$ cat config.mk
export PLATFORM = ihp-sg13g2
export DESIGN_NAME = keypad_scan
export DESIGN_NICKNAME = d
export VERILOG_FILES = /design/src/rtl/keypad_scan.sv
export SDC_FILE = /design/constraint.sdc
export NUM_CORES = 1
export LEC_CHECK = 0
export ABC_AREA = 1
export BUFFER_PORTS_ARGS = -buffer_cell sg13g2_buf_1
export CAP_MARGIN = 20
export CELL_PAD_IN_SITES_DETAIL_PLACEMENT = 0
export CELL_PAD_IN_SITES_GLOBAL_PLACEMENT = 1
export CORE_ASPECT_RATIO = 1.5
export CORE_MARGIN = 20
export CORE_UTILIZATION = 40
export CTS_CLUSTER_DIAMETER = 200
export CTS_CLUSTER_SIZE = 6
export DETAILED_ROUTE_END_ITERATION = 7
export PLACE_DENSITY_LB_ADDON = 0.1
export SKIP_CTS_REPAIR_TIMING = 1
export SYNTH_ARGS = -nofsm -noshare
export SYNTH_HDL_FRONTEND = slang
export SYNTH_SLANG_ARGS = --single-unit
$ cat constraint.sdc
create_clock -name clk -period 1 [get_ports clk]
set_input_delay 0.05 -clock clk [delete_from_list [all_inputs] [get_ports clk]]
set_output_delay 0.05 -clock clk [all_outputs]
set_load 0.05 [all_outputs]
$ cat src/rtl/keypad_scan.sv
// keypad_scan: 4x4 matrix keypad scanner with debounce and a four-key history.
//
// Drives one column low at a time and samples the (synchronised) row lines once
// per ce_1ms tick. A low row starts a debounce; a key that stays down for
// DEBOUNCE_MS samples is accepted, reported on key/key_vld and shifted into dat.
// The scanner then freezes on that key until its release is debounced too.
//
// Ports:
//   clk      system clock, rising edge
//   rst      asynchronous active-high reset
//   ce_1ms   one-clk strobe per millisecond; all decisions happen on it
//   row      keypad rows, active-low, asynchronous to clk
//   col      keypad column drive, active-low one-hot
//   key      code {row, col} of the last accepted key
//   key_vld  one-clk strobe for a newly accepted key
//   pressed  high while an accepted key is held or its release is debounced
//   dat      last four accepted key codes, newest in dat[3:0]
module keypad_scan #(
  parameter int unsigned DEBOUNCE_MS = 20
) (
  input  logic        clk,
  input  logic        rst,
  input  logic        ce_1ms,
  input  logic [3:0]  row,
  output logic [3:0]  col,
  output logic [3:0]  key,
  output logic        key_vld,
  output logic        pressed,
  output logic [15:0] dat
);

  localparam logic [7:0] DebLim = 8'(DEBOUNCE_MS);

  typedef enum logic [1:0] {
    StScan,
    StDebounce,
    StHold,
    StRelease
  } state_e;

  state_e      state_q, state_d;
  logic [3:0]  rs1_q, rs_q;
  logic [1:0]  ci_q, ci_d;
  logic [1:0]  ri_q, ri_d;
  logic [7:0]  cnt_q, cnt_d;
  logic [3:0]  key_q, key_d;
  logic [15:0] dat_q, dat_d;
  logic        key_vld_q, key_vld_d;
  logic        pressed_q, pressed_d;
  logic [3:0]  col_q, col_d;
  logic [1:0]  low_idx;

  // Lowest-index low row bit; only meaningful when rs_q != 4'hF.
  always_comb begin
    if (!rs_q[0]) begin
      low_idx = 2'd0;
    end else if (!rs_q[1]) begin
      low_idx = 2'd1;
    end else if (!rs_q[2]) begin
      low_idx = 2'd2;
    end else begin
      low_idx = 2'd3;
    end
  end

  always_comb begin
    state_d   = state_q;
    ci_d      = ci_q;
    ri_d      = ri_q;
    cnt_d     = cnt_q;
    key_d     = key_q;
    dat_d     = dat_q;
    key_vld_d = 1'b0;

    if (ce_1ms) begin
      unique case (state_q)
        StScan: begin
          if (rs_q == 4'hF) begin
            ci_d = ci_q + 2'd1;
          end else begin
            ri_d    = low_idx;
            cnt_d   = 8'd1;
            state_d = StDebounce;
          end
        end
        StDebounce: begin
          if (rs_q[ri_q]) begin
            // Bounce or glitch: drop it and move on to the next column.
            state_d = StScan;
            ci_d    = ci_q + 2'd1;
          end else if (cnt_q >= DebLim) begin
            state_d   = StHold;
            key_d     = {ri_q, ci_q};
            dat_d     = {dat_q[11:0], ri_q, ci_q};
            key_vld_d = 1'b1;
          end else begin
            cnt_d = cnt_q + 8'd1;
          end
        end
        StHold: begin
          if (rs_q[ri_q]) begin
            cnt_d   = 8'd1;
            state_d = StRelease;
          end
        end
        StRelease: begin
          if (!rs_q[ri_q]) begin
            // Key bounced back down: restart the release count.
            cnt_d = 8'd0;
          end else if (cnt_q >= DebLim) begin
            state_d = StScan;
            ci_d    = ci_q + 2'd1;
          end else begin
            cnt_d = cnt_q + 8'd1;
          end
        end
        default: state_d = StScan;
      endcase
    end

    pressed_d = (state_d == StHold) || (state_d == StRelease);
    col_d     = ~(4'b0001 << ci_d);
  end

  always_ff @(posedge clk or posedge rst) begin
    if (rst) begin
      rs1_q     <= 4'hF;
      rs_q      <= 4'hF;
      state_q   <= StScan;
      ci_q      <= 2'd0;
      ri_q      <= 2'd0;
      cnt_q     <= 8'd0;
      key_q     <= 4'd0;
      dat_q     <= 16'h0000;
      key_vld_q <= 1'b0;
      pressed_q <= 1'b0;
      col_q     <= 4'b1110;
    end else begin
      rs1_q     <= row;
      rs_q      <= rs1_q;
      state_q   <= state_d;
      ci_q      <= ci_d;
      ri_q      <= ri_d;
      cnt_q     <= cnt_d;
      key_q     <= key_d;
      dat_q     <= dat_d;
      key_vld_q <= key_vld_d;
      pressed_q <= pressed_d;
      col_q     <= col_d;
    end
  end

  assign col     = col_q;
  assign key     = key_q;
  assign key_vld = key_vld_q;
  assign pressed = pressed_q;
  assign dat     = dat_q;

endmodule

==> results.py, run 1 <==
metrics = {
    "outcome": {
        "status": "complete, but fails checks",
        "violations": "setup timing",
    },
    "timing": {
        "hold_violations": 0,
        "slew_headroom": 0.909,
        "rsz0062_at_grt": "yes",
        "period_minus_slack_ns": 1.15,
        "timing.final.ws_setup_ns": -0.152,
        "slew_viol_final": 0,
        "fin_crit_sh": 1.15,
        "max_freq_mhz": 868,
        "worst_pin_slew_ns": 0.229,
        "drv_fanout": 0,
        "finalSetupViolations": 32,
        "finalClockSkew_ns": 0.00716,
    },
    "grt": {
        "grt_pass1_vias": 1515,
        "antenna_found_initial": 0,
        "grt_start_max_net_pins": 9,
        "grt_pass1_wl_um": 9450,
        "grt_use_total": 0.0482,
        "overflow": 0,
    },
    "synthesis": {
        "ys_seq_area_frac": 0.609,
        "yosys_warnings": 1,
        "synth_area_leaders": "dfrbpq_1 61%, nand2_1 8.2%, inv_1 4.6%, o21ai_1 3.7%, nor2_1 3.4%",
        "synthFlopType": "dfrbpq_1",
        "synth_top_area_frac": 0.609,
        "syn-cell-area_mm2": 0.00346,
        "avgSynthCellArea_um2": 16.9,
        "synth.largest_area_cell": "dfrbpq_1",
        "synth_common_cells": "43 x dfrbpq_1, 39 x nand2_1, 29 x inv_1",
        "ys_types": 23,
        "synthesis.nets": 212,
        "syn-instance-count": 205,
        "yosys.cell_count.top_type": "dfrbpq_1",
        "synth-seq-cells": 43,
    },
    "critical_path": {
        "path_cells": "inv_4, nand2_2, nand3_1, nand2_2, buf_1, a21oi_2, nor2b_2, inv_4, nor2_2, nor2b_1",
        "cpLargestDelayFamily": "simple AND/OR/NAND/NOR gates",
        "critPathMaxStageDelay_ns": 0.21,
        "reg2reg_depth": 10,
        "r2r_start": "ri_q[0]$_DFFE_PP0P_",
        "path_class": "flip-flop to flip-flop",
        "endpoint_kind": "flip-flop",
        "cp.required_ns": 1.12,
        "startpoint": "ri_q[0]$_DFFE_PP0P_",
        "cp_max_fo": 6,
        "critPathSlowestCell": "dfrbpq_2",
        "r2r_setup_slack_ns": -0.15,
        "worstPathArrival_ns": 1.27,
        "rr_endpoint": "cnt_q[5]$_DFFE_PP0P_",
        "critPathBufInv": 3,
        "worstSetupStartpointType": "flip-flop",
    },
    "detailed_routing": {
        "wl_metal4_um": 120,
        "route.detailed.drc": 0,
        "drt-vias-per-instance": 5.11,
        "firstDrtPassIters": 4,
        "wl_metal2_um": 3680,
        "wl_per_cell_um": 20.1,
        "wl_metal3_um": 2120,
        "drtIter0Drc": 113,
        "wirelength_um": 5920,
        "ant_nets": 0,
        "vias": 1508,
    },
    "clock_tree": {
        "cts_buffers": 9,
        "clkSinkCount": 43,
        "clock_latency_ns": 0.23,
        "htreeDepth": 3,
        "tritoncts": "done",
        "cts_root_buf": "buf_4",
        "path_clk_slew_ns": 0.05,
        "clockBufferDepth": 2,
    },
    "floorplanning": {
        "die_h_um": 154,
        "num_rows": 29,
        "tap_cells": 0,
        "core-area_mm2": 0.00826,
        "initial_core_util": 0.418,
        "die_area_mm2": 0.0178,
        "pin_count": 33,
        "fp.dieW_um": 116,
    },
    "finish": {
        "diodes": 0,
        "layout.nets": 299,
        "drive_gt1_frac": 0.210,
        "postLayoutCellArea_mm2": 0.00440,
        "area_growth_pct": 27.4,
    },
    "pwr": {
        "vdd_ir_drop_max_v": 0.0152,
        "p_leak_nw": 260,
        "finalPower_mw": 4.44,
        "power_density_mw_per_mm2": 1010,
    },
    "flow_run": {
        "cap_viol_max_count": 0,
    },
    "place": {
        "dpl-instance-area_mm2": 0.00393,
        "hpwl_um": 4520,
        "portBuffers": 32,
        "place_congestion": 0.538,
    },
    "hold_path": {
        "min_path_type": "input pin to asynchronous set/reset pin",
    },
}
[stage by stage]
step | utilization | instances | hold slack (ns) | setup slack [ns] | setup TNS [ns]
after floorplan | - | 205 | 0.101 | 0.0324 | 0
after global placement | 0.476 | 266 | 0.158 | -0.0499 | -0.535
after detailed placement | 0.476 | 266 | 0.158 | -0.111 | -1.73
after CTS | 0.495 | 280 | -0.0913 | -0.125 | -2.25
after global routing | 0.533 | 295 | 0.0993 | -0.251 | -5.47
final | 0.533 | 295 | 0.0898 | -0.152 | -2.46
[where the power goes]
| part | internal, mW | switching, mW |
|---|---|---|
| sequential | 2.59 | 0.0858 |
| combinational | 0.394 | 0.652 |
| clock | 0.345 | 0.379 |
| total | 3.33 | 1.12 |
[placed cells by master, fill, tap and decap left out, types with 2 or more instances in the layout]
| master | count |
|---|---|
| inv_4 | 3 |
| inv_1 | 29 |
| dfrbpq_2 | 4 |
| nand3_1 | 12 |
| mux2_1 | 4 |
| a21oi_1 | 7 |
| nand2_2 | 13 |
| nor3_2 | 2 |
| dfrbpq_1 | 39 |
| o21ai_1 | 14 |
| buf_2 | 2 |
| buf_4 | 9 |
| inv_2 | 5 |
| a21oi_2 | 4 |
| nor3_1 | 2 |
| buf_8 | 4 |
| nor2b_2 | 5 |
| nor2_2 | 10 |
| buf_1 | 72 |
| nor2b_1 | 5 |
| nand2_1 | 32 |
| dlygate4sd3_1 | 4 |
| nor2_1 | 9 |
[sequential cells by signal, indices dropped and copies added (netlist names), 2 cells and up]
signal,count
ci_q,2
cnt_q,8
col,4
dat,13
key,3
ri_q,2
rs1_q,4
rs_q,4
[area by class of cell]
type | count | area (µm²)
fill | 490 | 3860
multi-input combinational | 123 | 1190
inverter | 32 | 200
clock buffer | 9 | 131
sequential | 43 | 2110
clock inverter | 5 | 27.2
timing repair buffer | 83 | 746
[cells by family after synthesis]
group | after synthesis | share of synthesized area
compound gates | 25 | 0.0672
mux | 4 | 0.0210
buf+inv | 39 | 0.0719
simple gates | 92 | 0.222
xor+xnor | 2 | 0.00840
flops | 43 | 0.609
[metal layers]
layer   track usage  share of wire
Metal4            0          0.020
Metal5            0              0
Metal3       0.0621           0.36
Metal2        0.142           0.62
[worst max-delay path by stage]
| stage | end | cells after the start |
|---|---|---|
| floorplan | col[2]$_DFF_PP1_ | 9 |
| CTS | cnt_q[5]$_DFFE_PP0P_ | 11 |
| global placement | cnt_q[6]$_DFFE_PP0P_ | 11 |
| global route | cnt_q[5]$_DFFE_PP0P_ | 10 |
| detailed placement | cnt_q[5]$_DFFE_PP0P_ | 11 |
| finish | cnt_q[5]$_DFFE_PP0P_ | 10 |
Note: power is estimated with default switching activity, not from simulation.
==> run 2, diff against run 1 <==
--- a/config.mk
+++ b/config.mk
@@ -12,7 +12,7 @@
 export CELL_PAD_IN_SITES_GLOBAL_PLACEMENT = 1
 export CORE_ASPECT_RATIO = 1.5
 export CORE_MARGIN = 20
-export CORE_UTILIZATION = 40
+export CORE_UTILIZATION = 44
 export CTS_CLUSTER_DIAMETER = 200
 export CTS_CLUSTER_SIZE = 6
 export DETAILED_ROUTE_END_ITERATION = 7
==> constraint.sdc (replaced) <==
create_clock -name clk -period 1.3 [get_ports clk]
set_input_delay 0.065 -clock clk [delete_from_list [all_inputs] [get_ports clk]]
set_output_delay 0.065 -clock clk [all_outputs]
set_load 0.05 [all_outputs]
==> run 2 against run 1 <==
  * The run now ends clean
  * Critical path depth fell by 4
  * Critical path type unchanged
  * Via count fell by 9.9%
  * Cell count shrank 12%
  * Flip-flop and latch count did not move
  * Die area fell by 6.4%
==> results.py, run 2 (synthesized netlist as in run 1, its figures left out) <==
metrics = {
    "outcome": {
        "status": "complete, no violations",
    },
    "pwr": {
        "pwr-share-seq": 0.636,
        "p_int_mw": 2.46,
        "netSwitchingPower_mw": 0.774,
        "swShare": 0.239,
        "p_leak_nw": 246,
        "power_frac_comb": 0.196,
        "p_clk_frac": 0.168,
        "power_density_mw_per_mm2": 822,
        "vdd_ir_drop_max_v": 0.00576,
    },
    "detailed_routing": {
        "drt-vias-per-instance": 5.24,
        "ant_nets": 0,
        "wirelength_um": 5150,
        "wl_per_cell_um": 19.9,
        "route.detailed.drc": 0,
        "firstDrtPassIters": 4,
        "vias": 1358,
        "drtIter0Drc": 70,
    },
    "clock_tree": {
        "path_clk_slew_ns": 0.04,
        "cts_buffers": 9,
        "clockBufferDepth": 2,
        "htreeDepth": 3,
        "clkSinkCount": 43,
        "cts_root_buf": "buf_4",
        "clock_latency_ns": 0.23,
        "tritoncts": "done",
    },
    "finish": {
        "layout.nets": 263,
        "drive_gt1_frac": 0.112,
        "final_cell_mix": "43 x dfrbpq_1, 40 x buf_1, 39 x nand2_1",
        "n_fill_cell": 455,
        "largest_reg_flops": 13,
        "postLayoutCellArea_mm2": 0.00394,
        "finalNonFillerCells": 259,
        "mostFrequentLayoutCell": "dfrbpq_1",
        "seq_area_mm2": 0.00211,
        "multi_input_area_mm2": 0.00110,
        "diodes": 0,
        "area_growth_pct": 13.9,
    },
    "timing": {
        "rsz0062_at_grt": "no",
        "slew_viol_final": 0,
        "fin_crit_sh": 0.881,
        "worst_pin_slew_ns": 0.232,
        "timing.final.ws_setup_ns": 0.155,
        "hold_violations": 0,
        "period_minus_slack_ns": 1.14,
        "whs_ns": 0.120,
        "finalSetupViolations": 0,
        "slew_headroom": 0.907,
        "drv_fanout": 0,
        "finalClockSkew_ns": 0.00332,
        "max_freq_mhz": 874,
        "final.setup.tns_ns": 0,
    },
    "place": {
        "hpwl_um": 4070,
        "dp_slack_ns": 0.160,
        "placed_cells": 241,
        "place_congestion": 0.490,
        "dpl-instance-area_mm2": 0.00371,
        "portBuffers": 32,
    },
    "critical_path": {
        "path_class": "flip-flop to flip-flop",
        "worstSetupStartpointType": "flip-flop",
        "cp_max_fo": 8,
        "cp.required_ns": 1.41,
        "r2r_setup_slack_ns": 0.16,
        "worstPathArrival_ns": 1.26,
        "endpoint_kind": "flip-flop",
    },
    "floorplanning": {
        "die_h_um": 149,
        "initial_core_util": 0.454,
        "fp.dieW_um": 112,
        "num_rows": 28,
        "pin_count": 33,
        "tap_cells": 0,
        "die_area_mm2": 0.0167,
        "core-area_mm2": 0.00762,
    },
    "grt": {
        "overflow": 0,
        "grt_pass1_vias": 1360,
        "grt_start_max_net_pins": 9,
        "grt_use_total": 0.0467,
        "grt_pass1_wl_um": 8240,
        "antenna_found_initial": 0,
    },
    "hold_path": {
        "min_path_type": "input pin to flip-flop",
    },
    "flow_run": {
        "cap_viol_max_count": 0,
    },
}
-- run 2: cell types whose count changed in the layout (fill, tap and decap cells not counted), moves of 3 or more --
cell	previous run	this run
inv_1	29	34
nand2_2	13	6
dfrbpq_1	39	43
nor2_2	10	3
a21oi_2	4	1
a21oi_1	7	10
buf_8	4	0
nand2_1	32	39
dfrbpq_2	4	0
buf_1	72	40
nor2_1	9	16
inv_2	5	1
-- run 2: final timing paths --
check / start / end / cells past startpoint
max in group asynchronous: rst / col[3]$_DFF_PP1_ / 4
worst max register to register: state_q[0]$_DFF_PP0_ / dat[13]$_DFFE_PP0P_ / 6
worst min-delay path: ce_1ms / state_q[0]$_DFF_PP0_ / 4
worst max-delay path: state_q[0]$_DFF_PP0_ / dat[13]$_DFFE_PP0P_ / 6
worst min register to register: rs1_q[3]$_DFF_PP1_ / rs_q[3]$_DFF_PP1_ / 0
min in group asynchronous: rst / rs1_q[3]$_DFF_PP1_ / 2
-- run 2: through the flow --
| step | util | total power, mW |
|---|---|---|
| floorplan | - | 2.56 |
| global placement | 0.487 | 2.69 |
| detailed placement | 0.487 | 2.70 |
| CTS | 0.508 | 3.26 |
| global route | 0.516 | 3.39 |
| finish | 0.516 | 3.23 |
-- run 2: final cells by class --
type | instances | area share
sequential | 43 | 0.535
multi-input combinational | 123 | 0.280
timing repair buffer | 47 | 0.0973
inverter | 32 | 0.0475
clock buffer | 9 | 0.0332
clock inverter | 5 | 0.00692
-- run 2: power groups by stage --
stage / registers, mW / clock network (mW) / logic, mW
3_5_place_dp: 2.08 / 0 / 0.626
4_1_cts: 2.06 / 0.569 / 0.635
3_3_place_gp: 2.07 / 0 / 0.622
2_1_floorplan: 2.08 / 0 / 0.476
5_1_grt: 2.07 / 0.614 / 0.710
6_report: 2.06 / 0.544 / 0.632
-- run 2: worst max-delay path: stages, from the launching register on --
cell,delay [ns]
dfrbpq_1,0.21
inv_1,0.08
nor2_1,0.14
nor2b_2,0.17
nand2_2,0.10
buf_1,0.16
mux2_1,0.16
-- run 2: per-layer routing --
metal / track usage / vias up / routed length [µm]
Metal5: 0 / - / 0
Metal4: 0 / 0 / 113
Metal3: 0.0630 / 21 / 1990
Metal2: 0.133 / 561 / 3040
Metal1: - / 776 / -
==> run 3, diff against run 2 <==
--- a/config.mk
+++ b/config.mk
@@ -10,7 +10,7 @@
 export CAP_MARGIN = 20
 export CELL_PAD_IN_SITES_DETAIL_PLACEMENT = 0
 export CELL_PAD_IN_SITES_GLOBAL_PLACEMENT = 1
-export CORE_ASPECT_RATIO = 1.5
+export CORE_ASPECT_RATIO = 1.4
 export CORE_MARGIN = 20
 export CORE_UTILIZATION = 44
 export CTS_CLUSTER_DIAMETER = 200
@@ -18,6 +18,7 @@
 export DETAILED_ROUTE_END_ITERATION = 7
 export PLACE_DENSITY_LB_ADDON = 0.1
 export SKIP_CTS_REPAIR_TIMING = 1
+export SKIP_LAST_GASP = 1
 export SYNTH_ARGS = -nofsm -noshare
 export SYNTH_HDL_FRONTEND = slang
 export SYNTH_SLANG_ARGS = --single-unit
==> constraint.sdc (replaced) <==
create_clock -name clk -period 1.3 [get_ports clk]
set_input_delay 0.13 -clock clk [delete_from_list [all_inputs] [get_ports clk]]
set_output_delay 0.13 -clock clk [all_outputs]
set_load 0.05 [all_outputs]
==> run 3 against run 2 <==
  * Utilization grew 0.23 points
  * Critical endpoint unchanged
  * Global-route usage shrank 0.20 points
  * Register-to-register slack is essentially flat
  * Cell area is essentially flat
  * Combinational power is essentially flat
  * Largest power group unchanged
  * Count of clock-buffer cells in the layout is the same
  * Flip-flop and latch count is the same
  * Via count grew 2.9%
  * Clock power grew 1%
  * Sequential power is essentially flat
  * First-iteration DRC count is the same
  * Largest cell class unchanged
  * Hold slack lost 0.10 ns
==> results.py, run 3 (synthesized netlist as in run 1, its figures left out) <==
metrics = {
    "pwr": {
        "netSwitchingPower_mw": 0.776,
        "pwr-share-seq": 0.635,
        "p_leak_nw": 243,
        "finalPower_mw": 3.24,
        "p_int_mw": 2.46,
        "power_frac_comb": 0.195,
        "vdd_ir_drop_max_v": 0.0117,
        "p_clk_frac": 0.170,
        "swShare": 0.240,
        "power_density_mw_per_mm2": 821,
    },
    "detailed_routing": {
        "ant_nets": 0,
        "drtIter0Drc": 70,
        "wl_per_cell_um": 20.1,
        "wl_metal2_um": 3100,
        "drt-vias-per-instance": 5.35,
        "firstDrtPassIters": 4,
        "vias": 1397,
        "wl_metal4_um": 80,
        "route.detailed.drc": 0,
        "wl_metal3_um": 2080,
        "wirelength_um": 5250,
        "maxUsedRoutingLayer": "Metal4",
    },
    "outcome": {
        "status": "complete, no violations",
    },
    "clock_tree": {
        "clkSinkCount": 43,
        "path_clk_slew_ns": 0.05,
        "clock_latency_ns": 0.23,
        "htreeDepth": 3,
        "cts_buffers": 9,
        "tritoncts": "done",
        "clockBufferDepth": 2,
        "cts_root_buf": "buf_4",
    },
    "floorplanning": {
        "num_rows": 27,
        "die_area_mm2": 0.0166,
        "tap_cells": 0,
        "initial_core_util": 0.455,
        "pin_count": 33,
        "die_h_um": 145,
        "core-area_mm2": 0.00759,
        "fp.dieW_um": 115,
    },
    "grt": {
        "antenna_found_initial": 0,
        "grt_start_max_net_pins": 9,
        "overflow": 0,
        "grt_pass1_wl_um": 8210,
        "grt_pass1_vias": 1367,
        "grt_use_total": 0.0447,
    },
    "critical_path": {
        "critPathSlowestCell": "dfrbpq_1",
        "cp.required_ns": 1.41,
        "path_cells": "inv_1, nor2_1, nor2b_2, nand2_2, buf_1, mux2_1",
        "endpoint_kind": "flip-flop",
        "cpLargestDelayFamily": "simple AND/OR/NAND/NOR gates",
        "cp_max_fo": 8,
        "worstSetupStartpointType": "flip-flop",
        "critPathMaxStageDelay_ns": 0.22,
        "worstPathArrival_ns": 1.26,
        "path_class": "flip-flop to flip-flop",
        "critPathBufInv": 2,
        "r2r_start": "state_q[0]$_DFF_PP0_",
        "startpoint": "state_q[0]$_DFF_PP0_",
    },
    "timing": {
        "finalClockSkew_ns": 0.00791,
        "final.setup.tns_ns": 0,
        "rsz0062_at_grt": "no",
        "period_minus_slack_ns": 1.15,
        "fin_crit_sh": 0.888,
        "hold_violations": 0,
        "finalSetupViolations": 0,
        "slew_viol_final": 0,
        "drv_fanout": 0,
        "worst_pin_slew_ns": 0.236,
        "max_freq_mhz": 867,
        "slew_headroom": 0.906,
    },
    "place": {
        "place_congestion": 0.481,
        "hpwl_um": 4150,
        "portBuffers": 32,
    },
    "finish": {
        "diodes": 0,
        "largest_reg_flops": 13,
        "final_util": 0.519,
        "drive_gt1_frac": 0.107,
        "layout.nets": 265,
        "mostFrequentLayoutCell": "buf_1",
        "area_growth_pct": 14.0,
        "final_cell_mix": "44 x buf_1, 43 x dfrbpq_1, 39 x nand2_1",
    },
    "flow_run": {
        "cap_viol_max_count": 0,
    },
    "hold_path": {
        "hold_start": "row[2]",
        "min_path_type": "input pin to flip-flop",
    },
}
-- run 3: cell types whose count changed in the layout (fill, tap and decap cells not counted) --
cell and delta:
buf_1 +4, buf_2 -1, dlygate4sd3_1 -1
-- run 3: metal layers --
| layer | up-vias | track usage |
|---|---|---|
| Metal1 | 780 | - |
| Metal2 | 595 | 0.121 |
| Metal3 | 22 | 0.0634 |
| Metal4 | 0 | 0 |
| Metal5 | - | 0 |
-- run 3: final cells by class --
type,instances,area (µm²)
Fill cell,452,3650
Sequential cell,43,2110
Multi-Input combinational cell,123,1100
Timing Repair Buffer,49,386
Inverter,32,187
Clock buffer,9,131
Clock inverter,5,27.2
-- run 3: metrics by stage --
step | area (µm²) | worst slack, ns | std cells | hold slack [ns]
after global placement | 3730 | 0.177 | 244 | 0.185
after floorplan | 3460 | 0.212 | 205 | 0.181
after CTS | 3890 | 0.139 | 258 | -0.00198
after global routing | 3940 | 0.0164 | 261 | 0.00606
final | 3940 | 0.146 | 261 | 0.0183
after detailed placement | 3730 | 0.141 | 244 | 0.186
-- run 3: power by group through the flow --
stage	clock (mW)	combinational, mW	sequential [mW]
2_1_floorplan	0	0.476	2.08
3_3_place_gp	0	0.627	2.07
3_5_place_dp	0	0.635	2.08
4_1_cts	0.580	0.638	2.05
5_1_grt	0.629	0.709	2.06
6_report	0.552	0.631	2.05
-- run 3: worst paths after layout --
check	slack, ns	to	depth (start not counted)
setup / recovery	0.15	dat[13]$_DFFE_PP0P_	6
hold / removal	0.02	rs1_q[2]$_DFF_PP1_	2
setup reg to reg	0.15	dat[13]$_DFFE_PP0P_	6
hold reg to reg	0.20	rs_q[3]$_DFF_PP1_	0
max in group asynchronous	0.68	col[0]$_DFF_PP0_	4
min in group asynchronous	0.23	state_q[0]$_DFF_PP0_	2
